This run uses the IHP SG13G2 PDK with a modified .lib file. The gates' delay, capacitance and power values were changed, so the results differ from those of the original IHP SG13G2. The other PDK files (.lef, .gds, wire RC) are unchanged.

--- src/rtl/twos_to_signmag_serial.sv ---
// Bit-serial two's complement to sign-magnitude decoder, LSB first, one bit per clock.
// Rule: copy bits up to and including the first 1, invert every later bit (negative inputs only).
//
// state    | meaning
// ---------+--------------------------------------------------
// ST_IDLE  | in_ready high, waiting for in_valid
// ST_SHIFT | processing one input bit per edge, WIDTH edges
// ST_DONE  | result held on out_*, waiting for out_ready
module twos_to_signmag_serial #(
  parameter int WIDTH = 6
) (
  input  logic             clk,
  input  logic             rst_n,
  input  logic             in_valid,
  output logic             in_ready,
  input  logic [WIDTH-1:0] in_data,
  output logic             out_valid,
  input  logic             out_ready,
  output logic             out_sign,
  output logic [WIDTH-1:0] out_mag,
  output logic             out_is_min,
  output logic             busy
);

  localparam int CW = (WIDTH > 2) ? $clog2(WIDTH) : 1;

  typedef enum logic [1:0] {
    ST_IDLE  = 2'd0,
    ST_SHIFT = 2'd1,
    ST_DONE  = 2'd2
  } state_t;

  state_t           r_state;
  state_t           w_next;
  logic [WIDTH-1:0] r_shreg;
  logic [WIDTH-2:0] r_work;
  logic [CW-1:0]    r_cnt;
  logic             r_sign;
  logic             r_seen_one;
  logic             r_out_sign;
  logic [WIDTH-1:0] r_out_mag;
  logic             r_out_is_min;
  logic             w_bit;
  logic             w_last;
  logic             w_accept;
  logic [WIDTH-1:0] w_cat;

  // Invert only once a 1 has already passed, and only for negative words.
  assign w_bit  = (r_sign & r_seen_one) ? ~r_shreg[0] : r_shreg[0];
  assign w_last = (r_cnt == CW'(WIDTH - 1));
  assign w_cat  = {w_bit, r_work};

  always_ff @(posedge clk or negedge rst_n) begin
    if (!rst_n) r_state <= ST_IDLE;
    else        r_state <= w_next;
  end

  always_comb begin
    w_next    = r_state;
    in_ready  = 1'b0;
    busy      = 1'b0;
    out_valid = 1'b0;
    w_accept  = 1'b0;
    case (r_state)
      ST_IDLE: begin
        in_ready = 1'b1;
        if (in_valid) begin
          w_accept = 1'b1;
          w_next   = ST_SHIFT;
        end
      end
      ST_SHIFT: begin
        busy = 1'b1;
        if (w_last) w_next = ST_DONE;
      end
      ST_DONE: begin
        busy      = 1'b1;
        out_valid = 1'b1;
        if (out_ready) w_next = ST_IDLE;
      end
      default: w_next = ST_IDLE;
    endcase
  end

  always_ff @(posedge clk or negedge rst_n) begin
    if (!rst_n) begin
      r_shreg      <= '0;
      r_work       <= '0;
      r_cnt        <= '0;
      r_sign       <= 1'b0;
      r_seen_one   <= 1'b0;
      r_out_sign   <= 1'b0;
      r_out_mag    <= '0;
      r_out_is_min <= 1'b0;
    end else if (w_accept) begin
      r_shreg    <= in_data;
      r_work     <= '0;
      r_cnt      <= '0;
      r_sign     <= in_data[WIDTH-1];
      r_seen_one <= 1'b0;
    end else if (r_state == ST_SHIFT) begin
      r_shreg    <= {1'b0, r_shreg[WIDTH-1:1]};
      r_work     <= w_cat[WIDTH-1:1];
      r_cnt      <= r_cnt + 1'b1;
      r_seen_one <= r_seen_one | r_shreg[0];
      if (w_last) begin
        // On the final edge r_seen_one covers exactly the lower WIDTH-1 bits.
        r_out_mag    <= w_cat;
        r_out_sign   <= r_sign;
        r_out_is_min <= r_sign & ~r_seen_one;
      end
    end
  end

  assign out_sign   = r_out_sign;
  assign out_mag    = r_out_mag;
  assign out_is_min = r_out_is_min;

endmodule

--- config.mk ---
export PLATFORM = ihp-sg13g2
export DESIGN_NAME = twos_to_signmag_serial
export DESIGN_NICKNAME = d
export VERILOG_FILES = /design/src/rtl/twos_to_signmag_serial.sv
export SDC_FILE = /design/constraint.sdc
export NUM_CORES = 1
export LEC_CHECK = 0
export BUFFER_PORTS_ARGS = -buffer_cell sg13g2_buf_2
export CAP_MARGIN = 0
export CORE_UTILIZATION = 50
export CTS_CLUSTER_DIAMETER = 60
export DETAILED_ROUTE_END_ITERATION = 10
export LIB_FILES = /design/modified/sg13g2_stdcell_typ_1p20V_25C.lib
export PLACE_DENSITY = 0.74
export SETUP_SLACK_MARGIN = 0.4
export SYNTH_ARGS = -nofsm -noshare
export SYNTH_HDL_FRONTEND = slang
export SYNTH_SLANG_ARGS = --single-unit
--- constraint.sdc ---
create_clock -name clk -period 3.65 [get_ports clk]
set_input_delay 0.5475 -clock clk [delete_from_list [all_inputs] [get_ports clk]]
set_output_delay 0.5475 -clock clk [all_outputs]
set_load 0.005 [all_outputs]
--- ihp-sg13g2_excerpts/config.mk ---
# From ihp-sg13g2/config.mk (excerpt)
# The design's config.mk overrides what is set with ?=.
export DONT_USE_CELLS += \
sg13g2_lgcp_1 \
sg13g2_sighold \
sg13g2_slgcp_1 \
sg13g2_dfrbp_2
export IO_PLACER_V ?= Metal2
export IO_PLACER_H ?= Metal3
export MIN_ROUTING_LAYER    ?= Metal2
export MAX_ROUTING_LAYER    ?= Metal5
--- ihp-sg13g2_excerpts/tech.lef ---
# From ihp-sg13g2/lef/sg13g2_tech.lef (excerpt)
LAYER Metal1
  TYPE ROUTING ;
  DIRECTION HORIZONTAL ;
  PITCH 0.42 ;
  WIDTH 0.16 ;
END Metal1
LAYER Metal2
  TYPE ROUTING ;
  DIRECTION VERTICAL ;
  PITCH 0.48 ;
  WIDTH 0.20 ;
END Metal2
LAYER Metal3
  TYPE ROUTING ;
  DIRECTION HORIZONTAL ;
  PITCH 0.42 ;
  WIDTH 0.20 ;
END Metal3
LAYER Metal4
  TYPE ROUTING ;
  DIRECTION VERTICAL ;
  PITCH 0.48 ;
  WIDTH 0.20 ;
END Metal4
LAYER Metal5
  TYPE ROUTING ;
  DIRECTION HORIZONTAL ;
  PITCH 0.42 ;
  WIDTH 0.20 ;
END Metal5
# From ihp-sg13g2/lef/sg13g2_stdcell.lef (excerpt)
SITE CoreSite
  CLASS CORE ;
  SIZE 0.48 BY 3.78 ;
END CoreSite
--- ihp-sg13g2_excerpts/setRC.tcl ---
# From ihp-sg13g2/setRC.tcl (excerpt)
# Resistance in kohm and capacitance in pF, per um of wire. Final timing uses extracted values instead.
set_layer_rc -layer Metal2 -resistance 2.53519E-03 -capacitance 1.69121E-04
set_layer_rc -layer Metal3 -resistance 1.54329E-03 -capacitance 1.82832E-04
set_layer_rc -layer Metal4 -resistance 6.31424E-04 -capacitance 1.66454E-04
set_layer_rc -layer Metal5 -resistance 6.84051E-04 -capacitance 8.57431E-05
set_wire_rc -signal -resistance 2.07259E-03 -capacitance 1.73072E-04
set_wire_rc -clock -resistance 2.48603E-03 -capacitance 1.44812E-04
--- ihp-sg13g2_excerpts/modified/cells.lib ---
/* Modified .lib (not the original IHP SG13G2 values) */
/* Excerpt of the modified library that the flow read. Cells: for some kinds of gate, the type with
   the most total area after synthesis of the first run. Some cells of the worst setup path after
   layout of the first run are included. Some of that path's arcs have their delay table, with only
   the index points near the path's slews and loads. Further tables are examples, with their first
   few index points only. Everything else is left out. */
/* /design/modified/sg13g2_stdcell_typ_1p20V_25C.lib (modified) */
library (sg13g2_stdcell_typ_1p20V_25C) {
  delay_model : table_lookup;
  capacitive_load_unit (1,pf);
  leakage_power_unit : "1pW";
  time_unit : "1ns";
  voltage_unit : "1V";
  nom_voltage : 1.2;
  power_lut_template (POWER_7x7ds1) {
    variable_1 : input_transition_time;
    variable_2 : total_output_net_capacitance;
  }
  lu_table_template (TIMING_DELAY_7x7ds1) {
    variable_1 : input_net_transition;
    variable_2 : total_output_net_capacitance;
  }
  power_lut_template (passive_POWER_7x1ds1) {
    variable_1 : input_transition_time;
  }
  cell (sg13g2_a21o_1) {
    area : 12.7008;
    cell_leakage_power : 93.3946;
    pin (X) {
      direction : "output";
      function : "((A1*A2)+B1)";
      timing () {
        related_pin : "A1";
        timing_sense : positive_unate;
        timing_type : combinational;
        cell_rise (TIMING_DELAY_7x7ds1) {
          index_1 ("0.0186, 0.0966");
          index_2 ("0.001, 0.0234, 0.039");
          values ( \
            "0.0848071, 0.159033, 0.205247", \
            "0.122475, 0.196832, 0.243024" \
          );
        }
      }
    }
    pin (A1) {
      direction : "input";
      capacitance : 0.00366873;
    }
    pin (A2) {
      direction : "input";
      capacitance : 0.00378991;
    }
    pin (B1) {
      direction : "input";
      capacitance : 0.0035527;
    }
  }
  cell (sg13g2_and2_1) {
    area : 9.072;
    cell_leakage_power : 125.225;
    pin (X) {
      direction : "output";
      function : "(A*B)";
      timing () {
        related_pin : "A";
        timing_sense : positive_unate;
        timing_type : combinational;
        cell_rise (TIMING_DELAY_7x7ds1) {
          index_1 ("0.0186, 0.0966");
          index_2 ("0.001, 0.0234, 0.039");
          values ( \
            "0.0828719, 0.168853, 0.223481", \
            "0.123109, 0.210306, 0.26484" \
          );
        }
      }
    }
    pin (A) {
      direction : "input";
      capacitance : 0.00345788;
    }
    pin (B) {
      direction : "input";
      capacitance : 0.00344912;
    }
  }
  cell (sg13g2_buf_2) {
    area : 9.072;
    pin (X) {
      direction : "output";
      function : "A";
      timing () {
        related_pin : "A";
        timing_sense : positive_unate;
        timing_type : combinational;
        cell_rise (TIMING_DELAY_7x7ds1) {
          index_1 ("0.0186, 0.0966");
          index_2 ("0.001, 0.0468");
          values ( \
            "0.0790563, 0.177945", \
            "0.131847, 0.232259" \
          );
        }
      }
    }
    pin (A) {
      direction : "input";
      capacitance : 0.00356219;
    }
  }
  cell (sg13g2_buf_8) {
    area : 23.5872;
    cell_leakage_power : 374.053;
    pin (X) {
      direction : "output";
      function : "A";
    }
    pin (A) {
      direction : "input";
      capacitance : 0.0116495;
    }
  }
  cell (sg13g2_dfrbpq_1) {
    area : 48.9888;
    cell_leakage_power : 546.252;
    pin (Q) {
      direction : "output";
      function : "IQ";
      timing () {
        related_pin : "CLK";
        timing_sense : non_unate;
        timing_type : rising_edge;
        cell_rise (TIMING_DELAY_7x7ds1) {
          index_1 ("0.0966, 0.174");
          index_2 ("0.001, 0.0234");
          values ( \
            "0.195822, 0.262299", \
            "0.221748, 0.288102" \
          );
        }
      }
    }
    pin (CLK) {
      direction : "input";
      capacitance : 0.00337901;
      internal_power () {
        rise_power (passive_POWER_7x1ds1) {
          index_1 ("0.0186, 0.0966");
          values ( \
            "0.0106049, 0.0102341" \
          );
        }
      }
    }
    pin (D) {
      direction : "input";
      capacitance : 0.00173194;
    }
    pin (RESET_B) {
      direction : "input";
      capacitance : 0.00620573;
    }
    ff (IQ,IQN) {
      clear : "RESET_B'";
      clocked_on : "CLK";
      next_state : "D";
    }
  }
  cell (sg13g2_inv_1) {
    area : 5.4432;
    cell_leakage_power : 51.6626;
    pin (Y) {
      direction : "output";
      function : "!(A)";
      timing () {
        related_pin : "A";
        timing_sense : negative_unate;
        timing_type : combinational;
        cell_fall (TIMING_DELAY_7x7ds1) {
          index_1 ("0.0186, 0.0966");
          index_2 ("0.0234, 0.039, 0.0648");
          values ( \
            "0.129867, 0.191894, 0.294347", \
            "0.21213, 0.279868, 0.384588" \
          );
        }
      }
    }
    pin (A) {
      direction : "input";
      capacitance : 0.00384238;
    }
  }
  cell (sg13g2_mux2_1) {
    area : 18.144;
    cell_leakage_power : 280.826;
    pin (X) {
      direction : "output";
      function : "(!S*A0)+(S*A1)";
      timing () {
        related_pin : "A0";
        timing_sense : positive_unate;
        timing_type : combinational;
        cell_rise (TIMING_DELAY_7x7ds1) {
          index_1 ("0.0186, 0.0966, 0.174");
          index_2 ("0.001, 0.0234");
          values ( \
            "0.0878716, 0.166418", \
            "0.127371, 0.206288", \
            "0.154251, 0.234161" \
          );
        }
      }
      internal_power () {
        related_pin : "S";
        rise_power (POWER_7x7ds1) {
          index_1 ("0.0186, 0.0966");
          index_2 ("0.001, 0.0234");
          values ( \
            "0.00753372, 0.00784962", \
            "0.00745791, 0.00775779" \
          );
        }
      }
    }
    pin (A0) {
      direction : "input";
      capacitance : 0.00314202;
    }
    pin (A1) {
      direction : "input";
      capacitance : 0.00325961;
    }
    pin (S) {
      direction : "input";
      capacitance : 0.00570685;
    }
  }
  cell (sg13g2_nand2_1) {
    area : 7.2576;
    cell_leakage_power : 61.7467;
    pin (Y) {
      direction : "output";
      function : "!(A*B)";
      timing () {
        related_pin : "A";
        timing_sense : negative_unate;
        timing_type : combinational;
        cell_rise (TIMING_DELAY_7x7ds1) {
          index_1 ("0.0186, 0.0966, 0.174");
          index_2 ("0.001, 0.0234");
          values ( \
            "0.0268072, 0.102495", \
            "0.0515726, 0.152825", \
            "0.0639316, 0.192703" \
          );
        }
      }
    }
    pin (A) {
      direction : "input";
      capacitance : 0.00369399;
    }
    pin (B) {
      direction : "input";
      capacitance : 0.00381199;
    }
  }
  cell (sg13g2_nor2_1) {
    area : 7.2576;
    pin (Y) {
      direction : "output";
      function : "!(A+B)";
      timing () {
        related_pin : "B";
        timing_sense : negative_unate;
        timing_type : combinational;
        cell_rise (TIMING_DELAY_7x7ds1) {
          index_1 ("0.174, 0.3294");
          index_2 ("0.001, 0.0234");
          values ( \
            "0.104598, 0.349945", \
            "0.129554, 0.436402" \
          );
        }
      }
    }
    pin (A) {
      direction : "input";
      capacitance : 0.00413532;
    }
    pin (B) {
      direction : "input";
      capacitance : 0.00396992;
    }
  }
  cell (sg13g2_nor2b_1) {
    area : 9.072;
    cell_leakage_power : 114.627;
    pin (Y) {
      direction : "output";
      function : "!(A+!B_N)";
    }
    pin (A) {
      direction : "input";
      capacitance : 0.00397593;
    }
    pin (B_N) {
      direction : "input";
      capacitance : 0.00308166;
    }
  }
  cell (sg13g2_o21ai_1) {
    area : 9.072;
    cell_leakage_power : 70.9184;
    pin (Y) {
      direction : "output";
      function : "!((A1+A2)*B1)";
      timing () {
        related_pin : "A1";
        timing_sense : negative_unate;
        timing_type : combinational;
        cell_rise (TIMING_DELAY_7x7ds1) {
          index_1 ("0.0186, 0.0966");
          index_2 ("0.001, 0.0234");
          values ( \
            "0.0942465, 0.315314", \
            "0.134441, 0.361005" \
          );
        }
      }
      internal_power () {
        related_pin : "B1";
        rise_power (POWER_7x7ds1) {
          index_1 ("0.0186, 0.0966");
          index_2 ("0.001, 0.0234");
          values ( \
            "0.00110473, 0.00143974", \
            "0.00100468, 0.00128577" \
          );
        }
      }
    }
    pin (A1) {
      direction : "input";
      capacitance : 0.00505732;
    }
    pin (A2) {
      direction : "input";
      capacitance : 0.0050109;
    }
    pin (B1) {
      direction : "input";
      capacitance : 0.00481445;
    }
  }
  cell (sg13g2_or2_1) {
    area : 9.072;
    cell_leakage_power : 106.852;
    pin (X) {
      direction : "output";
      function : "(A+B)";
      timing () {
        related_pin : "A";
        timing_sense : positive_unate;
        timing_type : combinational;
        cell_rise (TIMING_DELAY_7x7ds1) {
          index_1 ("0.174, 0.3294");
          index_2 ("0.001, 0.0234");
          values ( \
            "0.132772, 0.208896", \
            "0.171972, 0.25024" \
          );
        }
      }
    }
    pin (A) {
      direction : "input";
      capacitance : 0.00266625;
    }
    pin (B) {
      direction : "input";
      capacitance : 0.00248089;
    }
  }
  cell (sg13g2_xnor2_1) {
    area : 14.5152;
    cell_leakage_power : 202.558;
    pin (Y) {
      direction : "output";
      function : "!(A^B)";
      timing () {
        related_pin : "A";
        timing_sense : non_unate;
        timing_type : combinational;
        cell_rise (TIMING_DELAY_7x7ds1) {
          index_1 ("0.0186, 0.0966, 0.174");
          index_2 ("0.001, 0.0234, 0.039");
          values ( \
            "0.0641874, 0.21997, 0.326089", \
            "0.0966866, 0.257928, 0.364477", \
            "0.116876, 0.290713, 0.398183" \
          );
        }
      }
    }
    pin (A) {
      direction : "input";
      capacitance : 0.00556557;
    }
    pin (B) {
      direction : "input";
      capacitance : 0.00503743;
    }
  }
}
# results with the modified .lib
Word-level counts from Yosys, hierarchy flattened
Cells that the tools add are included.
Word-level totals
  input bits: 10
  flip-flop bits (word level): 26
  output and inout bits: 11
Cells by class
  mux-type cells: 18
  reductions and logical operators: 5
  $add $sub $neg: 1
  eq/ne operators: 6
  bitwise operators: 6
Operator list (number)
  two-way mux 6 bit: 2
  two-way mux 5 bit: 2
  two-way mux 1 bit: 8
  two-way mux 2 bit: 3
  two-way mux 3 bit: 2
  inequality test 2 bit (second input constant): 3
  one-hot mux 2 bit (3 select lines): 1
  AND reduction 3 bit: 2
  adder 3 x 1 -> 3 bit (second input constant): 1
  equality test 3 bit (second input constant): 1
  inverter 1 bit: 3
  bitwise AND 1 bit: 2
  equality test 2 x 1 -> 1 bit (second input constant): 1
  equality test 2 bit (second input constant): 1
  zero test 2 bit: 1
  nonzero test 2 bit: 1
  OR reduction 2 bit: 1
  OR 1 bit: 1

Logic depth before layout (Yosys ltp)
Gate-level depths: netlist of the first run.
  depth after elaboration: 4
  gate-level depth with buffers: 5

Least setup slack after synthesis of the first run
OpenSTA, ideal clock, no wires.
  kind: register to output
  start point: reg r_state[1]
  end point: out busy
  slack: 2.250 ns
  stages on the path, launching flop included: 5
  arrival time: 0.852 ns
  path buffers: 1
  cell sequence: dfrbpq_1 > buf_8 > inv_1 > nor2_1 > or2_1
Between the ends
  longest elaborated chain between the ends: 3
  elaborated cells between the ends (all ways): 4
  those cells by class: eq/ne (2); mux (1); reduce/logical (1)
RTL lines
  start: declaration: RTL line 33  | state_t r_state;
  start signal: assignment: RTL line 55  | else r_state <= w_next;
  equality test 2 x 1 -> 1 bit / equality test 2 bit (equally long branches): RTL line 64  | case (r_state)
  OR reduction 2 bit (no line) *
  two-way mux 1 bit *: RTL line 64
  end: declaration: RTL line 22  | output logic busy
Every way passes the cells marked *; elsewhere a longest branch is shown, timed or not.

Worst setup path after layout of the first run
Ends and elaborated chain as after synthesis.

The excerpt's cells in the synthesized netlist of the first run
Instances and area
  dfrbpq_1: number 26, total area 1273.7 µm²
  mux2_1: number 11, total area 199.6 µm²
  o21ai_1: number 15, total area 136.1 µm²
  a21o_1: number 6, total area 76.2 µm²
  nor2b_1: number 6, total area 54.4 µm²
  buf_8: number 2, total area 47.2 µm²
  and2_1: number 5, total area 45.4 µm²
  nand2_1: number 5, total area 36.3 µm²
  inv_1: number 6, total area 32.7 µm²
  or2_1: number 3, total area 27.2 µm²
  nor2_1: number 3, total area 21.8 µm²
  xnor2_1: number 1, total area 14.5 µm²
  buf_2: number 1, total area 9.1 µm²
  types not in the excerpt (7): number 15, total area 154.0 µm²
  total: number 105, total area 2128.0 µm²

Cell delays on the worst setup path of the routed design of the first run
Extracted parasitics: loads include the wires, and delays are computed at the effective capacitance, not at the whole load.
Start of the path
  kind: register to output
  clock arrival at the launching flip-flop: 0.3203 ns
Arcs
  dfrbpq_1: pins CLK to Q, edges rise to rise, wire delay to the input 0.0000 ns, input transition 0.1119 ns, load capacitance 0.0181 pF, cell delay 0.2515 ns
  inv_1: pins A to Y, edges rise to fall, wire delay to the input 0.0002 ns, input transition 0.0821 ns, load capacitance 0.0376 pF, cell delay 0.2575 ns
  nor2_1: pins B to Y, edges fall to rise, wire delay to the input 0.0004 ns, input transition 0.2259 ns, load capacitance 0.0153 pF, cell delay 0.2821 ns
  or2_1: pins A to X, edges rise to rise, wire delay to the input 0.0001 ns, input transition 0.2536 ns, load capacitance 0.0055 pF, cell delay 0.1684 ns
  buf_2: pins A to X, edges rise to rise, wire delay to the input 0.0000 ns, input transition 0.0446 ns, load capacitance 0.0084 pF, cell delay 0.1126 ns
At the end point
  arrival time: 1.3933 ns
  data required time: 3.1025 ns
  slack: 1.7092 ns

# results with the modified .lib
==> results of run 1 <==
-- per-layer routing --
layer | global-route usage, % | vias to the layer above | wire [um]
Metal4 | 0.149 | 0 | 100
Metal3 | 7.57 | 18 | 1390
Metal2 | 14.7 | 382 | 1900
Metal1 | - | 445 | -
Metal5 | 0 | - | 0
-- report_power, final --
group	switching [mW]	internal, mW
clock	0.0647	0.0287
combinational	0.134	0.109
sequential	0.0642	0.523
total	0.263	0.661
-- registers in the layout, summed over array words and instances, names as in the netlist, 2 cells and up --
register	count
out_mag	6
r_cnt	3
r_shreg	6
r_state	2
r_work	5
-- Yosys cell counts --
| cell type | count | area share, % |
|---|---|---|
| and2_1 | 5 | 2.1 |
| inv_1 | 6 | 1.5 |
| buf_8 | 2 | 2.2 |
| a22oi_1 | 7 | 3.6 |
| a21o_1 | 6 | 3.6 |
| dfrbpq_1 | 26 | 60 |
| nor2_1 | 3 | 1.0 |
| buf_1 | 1 | 0.34 |
| or2_1 | 3 | 1.3 |
| nand3_1 | 1 | 0.43 |
| nor2b_1 | 6 | 2.6 |
| mux2_1 | 11 | 9.4 |
| nand2b_1 | 1 | 0.43 |
| xnor2_1 | 1 | 0.68 |
| buf_2 | 1 | 0.43 |
| nor2b_2 | 1 | 0.60 |
| and3_1 | 1 | 0.60 |
| nand2_1 | 5 | 1.7 |
| a21oi_1 | 3 | 1.3 |
| o21ai_1 | 15 | 6.4 |
-- cell families after synthesis --
group                     synth area share [%]
AOI/OAI and AO/OA                         14.8
xor gates and xnor gates                 0.682
buffers and inverters                     4.52
DFF                                       59.9
muxes                                     9.38
and+or+nand+nor                           10.7
-- cell type report --
type                       count  area (um2)  share of cell area [%]
multi-input combinational     69         758                    31.9
sequential                    26        1270                    53.6
timing repair buffer          29         247                    10.4
inverter                       6        32.7                    1.38
clock buffer                   7        63.5                    2.67
-- metrics by stage --
| stage | std cells | setup slack [ns] |
|---|---|---|
| detailed placement | 130 | 2.05 |
| finish | 137 | 1.71 |
| floorplan | 105 | 2.25 |
| global placement | 130 | 2.09 |
| global route | 137 | 1.58 |
| CTS | 137 | 1.72 |
-- worst max-delay path: cells and delay by family (launching register included) --
kind                   cells  cell delay, ns
AND/OR/NAND/NOR            2            0.45
flip-flops                 1            0.25
buffers and inverters      2            0.37
-- worst min path at each step --
stage / startpoint / end / slack, ns / depth (start not counted)
floorplan: r_work[0] / r_work[0] / 0.30 / 1
global placement: r_work[0] / r_work[0] / 0.31 / 1
detailed placement: out_mag[5] / out_mag[5] / 0.33 / 1
CTS: r_work[0] / out_mag[0] / 0.35 / 1
global route: r_work[0] / out_mag[0] / 0.37 / 1
finish: r_work[0] / out_mag[0] / 0.35 / 1
==> summary.txt, run 1 <==
Total power: 924 uW
# IOs: 21
Status: complete, no violations
Required @ worst endpoint: 3.10 ns
Hold WS: 0.352 ns
Yosys cell types: 20
Initial drt markers: 109
Mapped Cells: 105
WS Path Type: flip-flop to output pin
Crit path launch type: flip-flop
Total CTS buffers: 5
CTS tree: built
Maximum vdd ir drop: 1.97 mV
Syn nets: 115
Hold Crit Class: flip-flop to flip-flop
Nets: 147
Synthesized area per cell: 20.3 um2
Sequence of cells on the critical path: inv_1, nor2_1, or2_1, buf_2
# clock sinks: 26
Final Cell Area: 2380 um2
Max Fclk: 515 MHz
# Taps: 0
Final Max Slew Viols: 0
Final core occ: 60.6%
GRT overflow: 0
Antenna violations before repair: 0
First-pass GRT wire length: 5670 um
Post-synthesis sequential area ratio: 59.9%
CP Capture Point: busy
Syn. warnings: 1
Row cnt: 16
Vias in the first global route: 907
CP Max Fanout: 7
Final hold violations: 0
Starting Density: 54.3%
R2r setup slk: 2.10 ns
GRT Resource Usage Total: 5.38%
CP max stage delay: 0.28 ns
Clock skew: 0.0157 ns
Leakage: 102 nW
Clk root buf: buf_2
Commonest non-fill, non-tap cells in the layout: 27 x buf_2, 26 x dfrbpq_1, 15 x o21ai_1
RSZ-0062 raised after global routing: no
Post-CTS setup buffers: 0
# diodes: 0
Minimum clock period: 1.94 ns
Post-CTS Resized: 0
H-tree Lvls: 2
Critical path data arrival time: 1.39 ns
Syn-to-layout area delta: 11.6%
Die span in y: 100 um
Synth Cell Area: 2130 um2
Die footprint: 10,000 um2
CP endpoint kind: output pin
Number of fill cells: 200
Final GP Congestion: 0.466
Vias: 845
Die X: 100 um
Max-slew headroom: 80.0%
Worst-margin pin slew: 0.501 ns
Setup TNS: 0 ns
Max-cap violations: 0
R2R Path Start: r_cnt[0]
# DRC: 0
Area of the core: 3920 um2
Clock Latency Late Sink: 0.33 ns
Crit share post-route: 53.2%
Final setup fails: 0
CTS Hold Bufs: 0
DP HPWL: 2670 um
Port bufs: 20
Area of placed instances: 2310 um2
Seq cells post-synth: 26
Clock buffer depth: 2
Pin count of the biggest net entering global routing: 9
Antenna viol nets, final: 0
Power per cell area: 389 nW/um2
Worst setup path startpoint: r_state[1]
Post-DR wirelength/cell: 24.7 um
TritonRoute pass-1 iters: 4
Fraction of layout cells with a size suffix above 1: 20.4%
Commonest non-fill, non-tap cell in the layout: buf_2
WL final: 3390 um
Worst r2r dst: out_is_min
CP max stage cell: nor2_1
Worst-case reg-to-reg path depth: 4
Vias per cell: 6.17
Max-fanout violation count: 0
Clock transition at path regs: 0.12 ns
No activity file was read; power rests on OpenSTA's default activity.
==> run 2, diff against run 1 <==
--- a/config.mk
+++ b/config.mk
@@ -5,13 +5,14 @@
 export SDC_FILE = /design/constraint.sdc
 export NUM_CORES = 1
 export LEC_CHECK = 0
+export ABC_AREA = 1
 export BUFFER_PORTS_ARGS = -buffer_cell sg13g2_buf_2
 export CAP_MARGIN = 0
-export CORE_UTILIZATION = 50
+export CORE_UTILIZATION = 49
 export CTS_CLUSTER_DIAMETER = 60
 export DETAILED_ROUTE_END_ITERATION = 10
 export LIB_FILES = /design/modified/sg13g2_stdcell_typ_1p20V_25C.lib
-export PLACE_DENSITY = 0.74
+export PLACE_DENSITY = 0.76
 export SETUP_SLACK_MARGIN = 0.4
 export SYNTH_ARGS = -nofsm -noshare
 export SYNTH_HDL_FRONTEND = slang
==> constraint.sdc (replaced) <==
create_clock -name clk -period 1.7 [get_ports clk]
set_input_delay 0.255 -clock clk [delete_from_list [all_inputs] [get_ports clk]]
set_output_delay 0.255 -clock clk [all_outputs]
set_load 0.005 [all_outputs]
# results with the modified .lib
==> run 2 against run 1 <==
Routed wire length increased by 6.8%. Die area increased by 0.65%. Clock skew decreased by 0.0025 ns. Sequential power increased by 120%. Non-clock buffer count increased by 6. Critical path depth increased by 1. Cell count increased by 18%. Setup slack got worse by 1.4 ns. First-iteration DRC count decreased by 40%. Via count increased by 9.8%. Largest cell class unchanged.
==> summary.txt, run 2 <==
CP max stage delay: 0.27 ns (was 0.28 ns)
Initial drt markers: 65 (was 109)
Number of fill cells: 204 (was 200)
Commonest non-fill, non-tap cells in the layout: 48 x nand2_1, 28 x buf_2, 24 x dfrbpq_1 (was 27 x buf_2, 26 x dfrbpq_1, 15 x o21ai_1)
Synth Flop Type: dfrbpq_1 (unchanged)
Register Area: 1280 um2 (was 1270 um2)
Final core occ: 62.2% (was 60.6%)
Hold Crit Class: input port to flip-flop (was flip-flop to flip-flop)
Synthesized area per cell: 17.3 um2 (was 20.3 um2)
# IOs: 21 (unchanged)
GRT Resource Usage Total: 5.40% (was 5.38%)
RSZ-0062 raised after global routing: yes (was no)
Area of placed instances: 2310 um2 (about the same)
Syn. warnings: 1 (unchanged)
Leading area contributor after synthesis: dfrbpq_1 (unchanged)
Starting Density: 53.4% (was 54.3%)
CTS Hold Bufs: 0 (unchanged)
Syn nets: 132 (was 115)
Most common cell in the netlist: nand2_1 (was dfrbpq_1)
Dominant cells by area after synthesis: dfrbpq_1 60%, nand2_1 17%, nand3_1 6.9% (was dfrbpq_1 60%, mux2_1 9.4%, o21ai_1 6.4%)
Critical path's top delay family: buffers and inverters (was simple AND/OR/NAND/NOR gates)
Die footprint: 10,100 um2 (was 10,000 um2)
Antenna viol nets, final: 0 (unchanged)
WL final: 3620 um (was 3390 um)
WL Metal3: 1570 um (was 1390 um)
Post-synth top area share: 60.5% (was 59.9%)
# clock sinks: 26 (unchanged)
Post-synthesis simple-gate area fraction: 29.4% (was 10.7%)
Commonest non-fill, non-tap cell in the layout: nand2_1 (was buf_2)
Max-slew headroom: 84.8% (was 80.0%)
Wl on Metal2: 1940 um (was 1900 um)
Sequence of cells on the critical path: inv_8, nor2_2, inv_2, nand2_1, buf_2 (was inv_1, nor2_1, or2_1, buf_2)
Final hold violations: 0 (unchanged)
Port bufs: 20 (unchanged)
Max Fclk: 745 MHz
Final Max Slew Viols: 0 (unchanged)
Setup TNS: 0 ns (unchanged)
Critical path data arrival time: 1.09 ns (was 1.39 ns)
GRT overflow: 0 (unchanged)
Vias in the first global route: 945 (was 907)
Vias: 928 (was 845)
Metal4 wire len: 112 um (was 100 um)
CP max stage cell: dfrbpq_2 (was nor2_1)
Total power: 1.99 mW (was 924 uW)
CP Max Fanout: 4 (was 7)
Hold WS: 0.141 ns (was 0.352 ns)
CTS tree: built (unchanged)
Max-fanout violation count: 0 (unchanged)
Die span in y: 101 um (was 100 um)
Mapped Cells: 122 (was 105)
Final Cell Area: 2460 um2 (was 2380 um2)
Fraction of layout cells with a size suffix above 1: 24.7% (was 20.4%)
Synth Cell Area: 2110 um2 (was 2130 um2)
Largest family of logic cells by synthesized area: simple AND/OR/NAND/NOR gates (was compound AO/OA/AOI/OAI gates)
Placed cell count: 147 (was 130)
Power per cell area: 809 nW/um2 (was 389 nW/um2)
R2r setup slk: 0.41 ns (was 2.10 ns)
# Taps: 0 (unchanged)
Final GP Congestion: 0.452 (was 0.466)
Post-synthesis sequential area ratio: 60.5% (was 59.9%)
Multi-input gate area: 764 um2 (was 758 um2)
Row cnt: 16 (unchanged)
Vias per cell: 5.73 (was 6.17)
Pin count of the biggest net entering global routing: 9 (unchanged)
TritonRoute pass-1 iters: 4 (unchanged)
Syn-to-layout area delta: 16.6% (was 11.6%)
Clk root buf: buf_2 (unchanged)
Clock skew: 0.0132 ns (was 0.0157 ns)
CP endpoint kind: output pin (unchanged)
Final setup fails: 0 (unchanged)
Total CTS buffers: 5 (unchanged)
Minimum clock period: 1.34 ns
Antenna violations before repair: 0 (unchanged)
Post-DR wirelength/cell: 22.3 um (was 24.7 um)
# DRC: 0 (unchanged)
Fraction of synthesized area in multiplexers: 0.861% (was 9.38%)
Clock transition at path regs: 0.11 ns (was 0.12 ns)
WS Path Type: flip-flop to output pin (unchanged)
Max-cap violations: 0 (unchanged)
Worst-margin pin slew: 0.382 ns (was 0.501 ns)
Seq cells post-synth: 26 (unchanged)
Synth cell count leaders: 48 x nand2_1, 26 x dfrbpq_1, 16 x nand3_1, 5 x a21o_1, 5 x nor2b_1 (was 26 x dfrbpq_1, 15 x o21ai_1, 11 x mux2_1, 7 x a22oi_1)
Leakage: 97.5 nW (was 102 nW)
Post-synthesis compound-gate area fraction: 4.31% (was 14.8%)
Worst Path Buf+Inv: 3 (was 2)
Final Non-Filler Cells: 162 (was 137)
Crit path launch type: flip-flop (unchanged)
Die X: 101 um (was 100 um)
H-tree Lvls: 2 (unchanged)
Xor and xnor area share after synthesis: 1.38% (was 0.682%)
# diodes: 0 (unchanged)
Maximum vdd ir drop: 2.66 mV (was 1.97 mV)
Clock Latency Late Sink: 0.34 ns (was 0.33 ns)
Area of the core: 3950 um2 (was 3920 um2)
First-pass GRT wire length: 5660 um (was 5670 um)
Clock buffer depth: 2 (unchanged)
Required @ worst endpoint: 1.44 ns (was 3.10 ns)
Final worst setup slack: 0.358 ns (was 1.71 ns)
DP HPWL: 2550 um (was 2670 um)
Status: complete, no violations (unchanged)
Crit share post-route: 79.0%
Yosys cell types: 17 (was 20)
Place WS: 0.369 ns (was 2.05 ns)
Nets: 172 (was 147)
## run 2: cell count changes after synthesis, moves of 2 or more
cell / change
and2_1: -5
inv_1: -2
mux2_1: -10
a21oi_1: -3
nand3_1: +15
a22oi_1: -7
o21ai_1: -12
or2_1: -2
nand2_1: +43
inv_4: +2
nand2_2: +2
nor2_2: +2
## run 2: what timing repair did
| action | CTS | global route |
|---|---|---|
| setup endpoints to repair | 9 | 8 |
| resized for setup | 4 | 3 |
| setup buffers | 2 | 6 |
| pin swaps | 1 | 2 |
| gates cloned | 0 | 0 |
## run 2: final cells by class
cell class / instances / share of cell area (%)
inverters: 6 / 2.14
flip-flops and latches: 26 / 52.0
clock buffers: 7 / 2.58
repair buffers: 35 / 12.2
multi-input cells: 88 / 31.1
## run 2: final timing paths
kind,start,end,cells after the start
worst min register to register,r_shreg[5],r_shreg[5],2
worst min-delay path,out_ready,r_state[1],2
worst max register to register,r_state[1],r_seen_one,6
max in group asynchronous,rst_n,out_sign,2
min in group asynchronous,rst_n,r_work[2],1
worst max-delay path,r_state[1],busy,5
## run 2: kinds of logic after synthesis
| family | after synthesis |
|---|---|
| mux | 1 |
| compound gates | 8 |
| flops | 26 |
| xor+xnor | 2 |
| simple gates | 77 |
| buf+inv | 8 |
## run 2: routing by layer
layer / vias to the layer above / part of all wire [%] / GRT usage [%]
Metal4: 0 / 3.1 / 0
Metal1: 491 / - / -
Metal3: 24 / 43 / 8.44
Metal2: 413 / 54 / 13.8
Metal5: - / 0 / 0
## run 2: report_power, final
part	internal [mW]	switching, mW
clock	0.0616	0.143
combinational	0.198	0.318
sequential	1.12	0.144
total	1.38	0.605
==> run 3, diff against run 2 <==
--- a/config.mk
+++ b/config.mk
@@ -8,11 +8,11 @@
 export ABC_AREA = 1
 export BUFFER_PORTS_ARGS = -buffer_cell sg13g2_buf_2
 export CAP_MARGIN = 0
-export CORE_UTILIZATION = 49
+export CORE_UTILIZATION = 50
 export CTS_CLUSTER_DIAMETER = 60
 export DETAILED_ROUTE_END_ITERATION = 10
 export LIB_FILES = /design/modified/sg13g2_stdcell_typ_1p20V_25C.lib
-export PLACE_DENSITY = 0.76
+export PLACE_DENSITY = 0.74
 export SETUP_SLACK_MARGIN = 0.4
 export SYNTH_ARGS = -nofsm -noshare
 export SYNTH_HDL_FRONTEND = slang
==> constraint.sdc (replaced) <==
create_clock -name clk -period 1.3 [get_ports clk]
set_input_delay 0.195 -clock clk [delete_from_list [all_inputs] [get_ports clk]]
set_output_delay 0.195 -clock clk [all_outputs]
set_load 0.005 [all_outputs]
# results with the modified .lib
==> run 3 against run 2 <==
Non-clock buffer count rose by 17. Cell count rose by 10%. Setup slack got worse by 0.31 ns. Clock skew grew 0.0053 ns. Design area rose by 16%. Sequential power grew 34%. Worst hold slack got worse by 0.054 ns. Clock power is 32% higher.
==> summary.txt, run 3 (synthesis results as in run 2) <==
Metal2 Resource Use GR: 16.1% (was 13.8%)
Syn-to-layout area delta: 34.7% (was 16.6%)
Sequential power share: 55.6% (was 63.7%)
Hold path start: out_ready (unchanged)
Status: complete, no violations (unchanged)
Final hold violations: 0 (unchanged)
Die span in y: 99.9 um (was 101 um)
Worst setup path startpoint: r_state[1] (unchanged)
Antenna viol nets, final: 0 (unchanged)
Clock power frac: 8.8% (was 10.3%)
Crit share post-route: 96.7%
Final worst setup slack: 0.0431 ns (was 0.358 ns)
Max-fanout violation count: 0 (unchanged)
WS Path Type: flip-flop to output pin (unchanged)
Number of fill cells: 169 (was 204)
Vias per cell: 5.75 (was 5.73)
Clock buffer depth: 2 (unchanged)
DP HPWL: 2780 um (was 2550 um)
First-pass GRT wire length: 6240 um (was 5660 um)
Final Max Slew Viols: 0 (unchanged)
Gate power share: 35.6% (was 25.9%)
TritonRoute pass-1 iters: 4 (unchanged)
CTS tree: built (unchanged)
Row cnt: 16 (unchanged)
# diodes: 0 (unchanged)
Final core occ: 72.9% (was 62.2%)
Power per cell area: 1080 nW/um2 (was 809 nW/um2)
Max-cap violations: 0 (unchanged)
Die X: 99.9 um (was 101 um)
Commonest non-fill, non-tap cell in the layout: nand2_1 (unchanged)
Max-slew headroom: 85.6% (was 84.8%)
CP endpoint kind: output pin (unchanged)
Vias: 1,030 (was 928)
H-tree Lvls: 2 (unchanged)
# DRC: 0 (unchanged)
# IOs: 21 (unchanged)
Crit path launch type: flip-flop (unchanged)
Commonest non-fill, non-tap cells in the layout: 41 x nand2_1, 26 x buf_2, 21 x buf_1 (was 48 x nand2_1, 28 x buf_2, 24 x dfrbpq_1)
Place WS: 0.143 ns (was 0.369 ns)
CP Max Fanout: 3 (was 4)
GRT overflow: 0 (unchanged)
Maximum vdd ir drop: 9.37 mV (was 2.66 mV)
Clock transition at path regs: 0.12 ns (was 0.11 ns)
Vias in the first global route: 1,002 (was 945)
Final GP Congestion: 0.451 (was 0.452)
Pin count of the biggest net entering global routing: 9 (unchanged)
Net Sw Power: 973 uW (was 605 uW)
Required @ worst endpoint: 1.11 ns (was 1.44 ns)
P_int: 2.09 mW (was 1.38 mW)
Area of the core: 3890 um2 (was 3950 um2)
RSZ-0062 raised after global routing: yes (unchanged)
Total CTS buffers: 5 (unchanged)
Fraction of layout cells with a size suffix above 1: 38.0% (was 24.7%)
Final Non-Filler Cells: 179 (was 162)
R2R Path Start: r_state[0] (was r_state[1])
Gr busiest metal: Metal2 (unchanged)
Port bufs: 20 (unchanged)
Die footprint: 9980 um2 (was 10,100 um2)
Metal3 Track Usage GR: 9.05% (was 8.44%)
Final setup fails: 0 (unchanged)
Clk root buf: buf_2 (unchanged)
Critical path data arrival time: 1.06 ns (was 1.09 ns)
# Taps: 0 (unchanged)
Leakage: 77.6 nW (was 97.5 nW)
GRT Resource Usage Total: 6.06% (was 5.40%)
Minimum clock period: 1.26 ns
Clock skew: 0.0185 ns (was 0.0132 ns)
Placed cell count: 148 (was 147)
WL final: 4260 um (was 3620 um)
Post-DR wirelength/cell: 23.8 um (was 22.3 um)
Clock Latency Late Sink: 0.34 ns (about the same)
Max Fclk: 796 MHz
Sw Ratio: 31.7% (was 30.4%)
Starting Density: 54.2% (was 53.4%)
Metal4 usage: 0% (unchanged)
Nets: 189 (was 172)
Worst-margin pin slew: 0.360 ns (was 0.382 ns)
Hold Crit Class: input port to flip-flop (unchanged)
CTS Hold Bufs: 0 (unchanged)
# clock sinks: 26 (unchanged)
Initial drt markers: 95 (was 65)
Antenna violations before repair: 0 (unchanged)
==> run 3: cell type report <==
type	count	area, um2	share of cell area (%)
sequential	26	1290	45.5
timing repair buffer	52	621	21.9
multi-input combinational	88	802	28.3
inverter	6	59.9	2.11
clock buffer	7	63.5	2.24
==> run 3: timing repair <==
action,4_1_cts,5_1_grt
gates resized for setup,18,21
pin swaps,6,6
endpoints found under the setup margin,27,37
setup buffers,10,14
==> run 3: path summary, 6_finish.rpt <==
path | end | slack [ns] | cells past startpoint
setup / recovery | busy | 0.04 | 5
min in group asynchronous | r_work[3] | 0.12 | 1
hold reg to reg | r_shreg[5] | 0.36 | 2
max in group asynchronous | out_sign | 0.70 | 2
setup reg to reg | out_mag[2] | 0.05 | 5
hold / removal | r_state[1] | 0.09 | 2
==> run 3: power groups by stage <==
stage	Combinational [mW]	Clock (mW)	Sequential, mW
2_1_floorplan	0.469	0	1.63
3_3_place_gp	0.629	0	1.68
3_5_place_dp	0.664	0	1.69
4_1_cts	0.873	0.272	1.67
5_1_grt	1.20	0.304	1.73
6_report	1.09	0.270	1.70
==> run 3: metrics by stage <==
stage               hold WS [ns]  area (um2)  TNS, ns  total power [mW]
global route              0.0679        2840   -0.256              3.23
finish                    0.0873        2840        0              3.07
floorplan                  0.293        2130        0              2.10
CTS                       0.0812        2610        0              2.81
detailed placement         0.306        2340        0              2.35
global placement           0.301        2340        0              2.31
==> run 3: critical path: stages (launching register included) <==
cell and delay (ns):
dfrbpq_2 0.27, inv_8 0.07, nor2_2 0.11, inv_2 0.11, nand2_2 0.05, buf_2 0.12
==> run 3: metal layers <==
layer	share of wire, %	up-vias	wire, um
Metal5	0	-	0
Metal4	4.0	0	170
Metal3	39	40	1680
Metal2	57	466	2410
Metal1	-	524	-
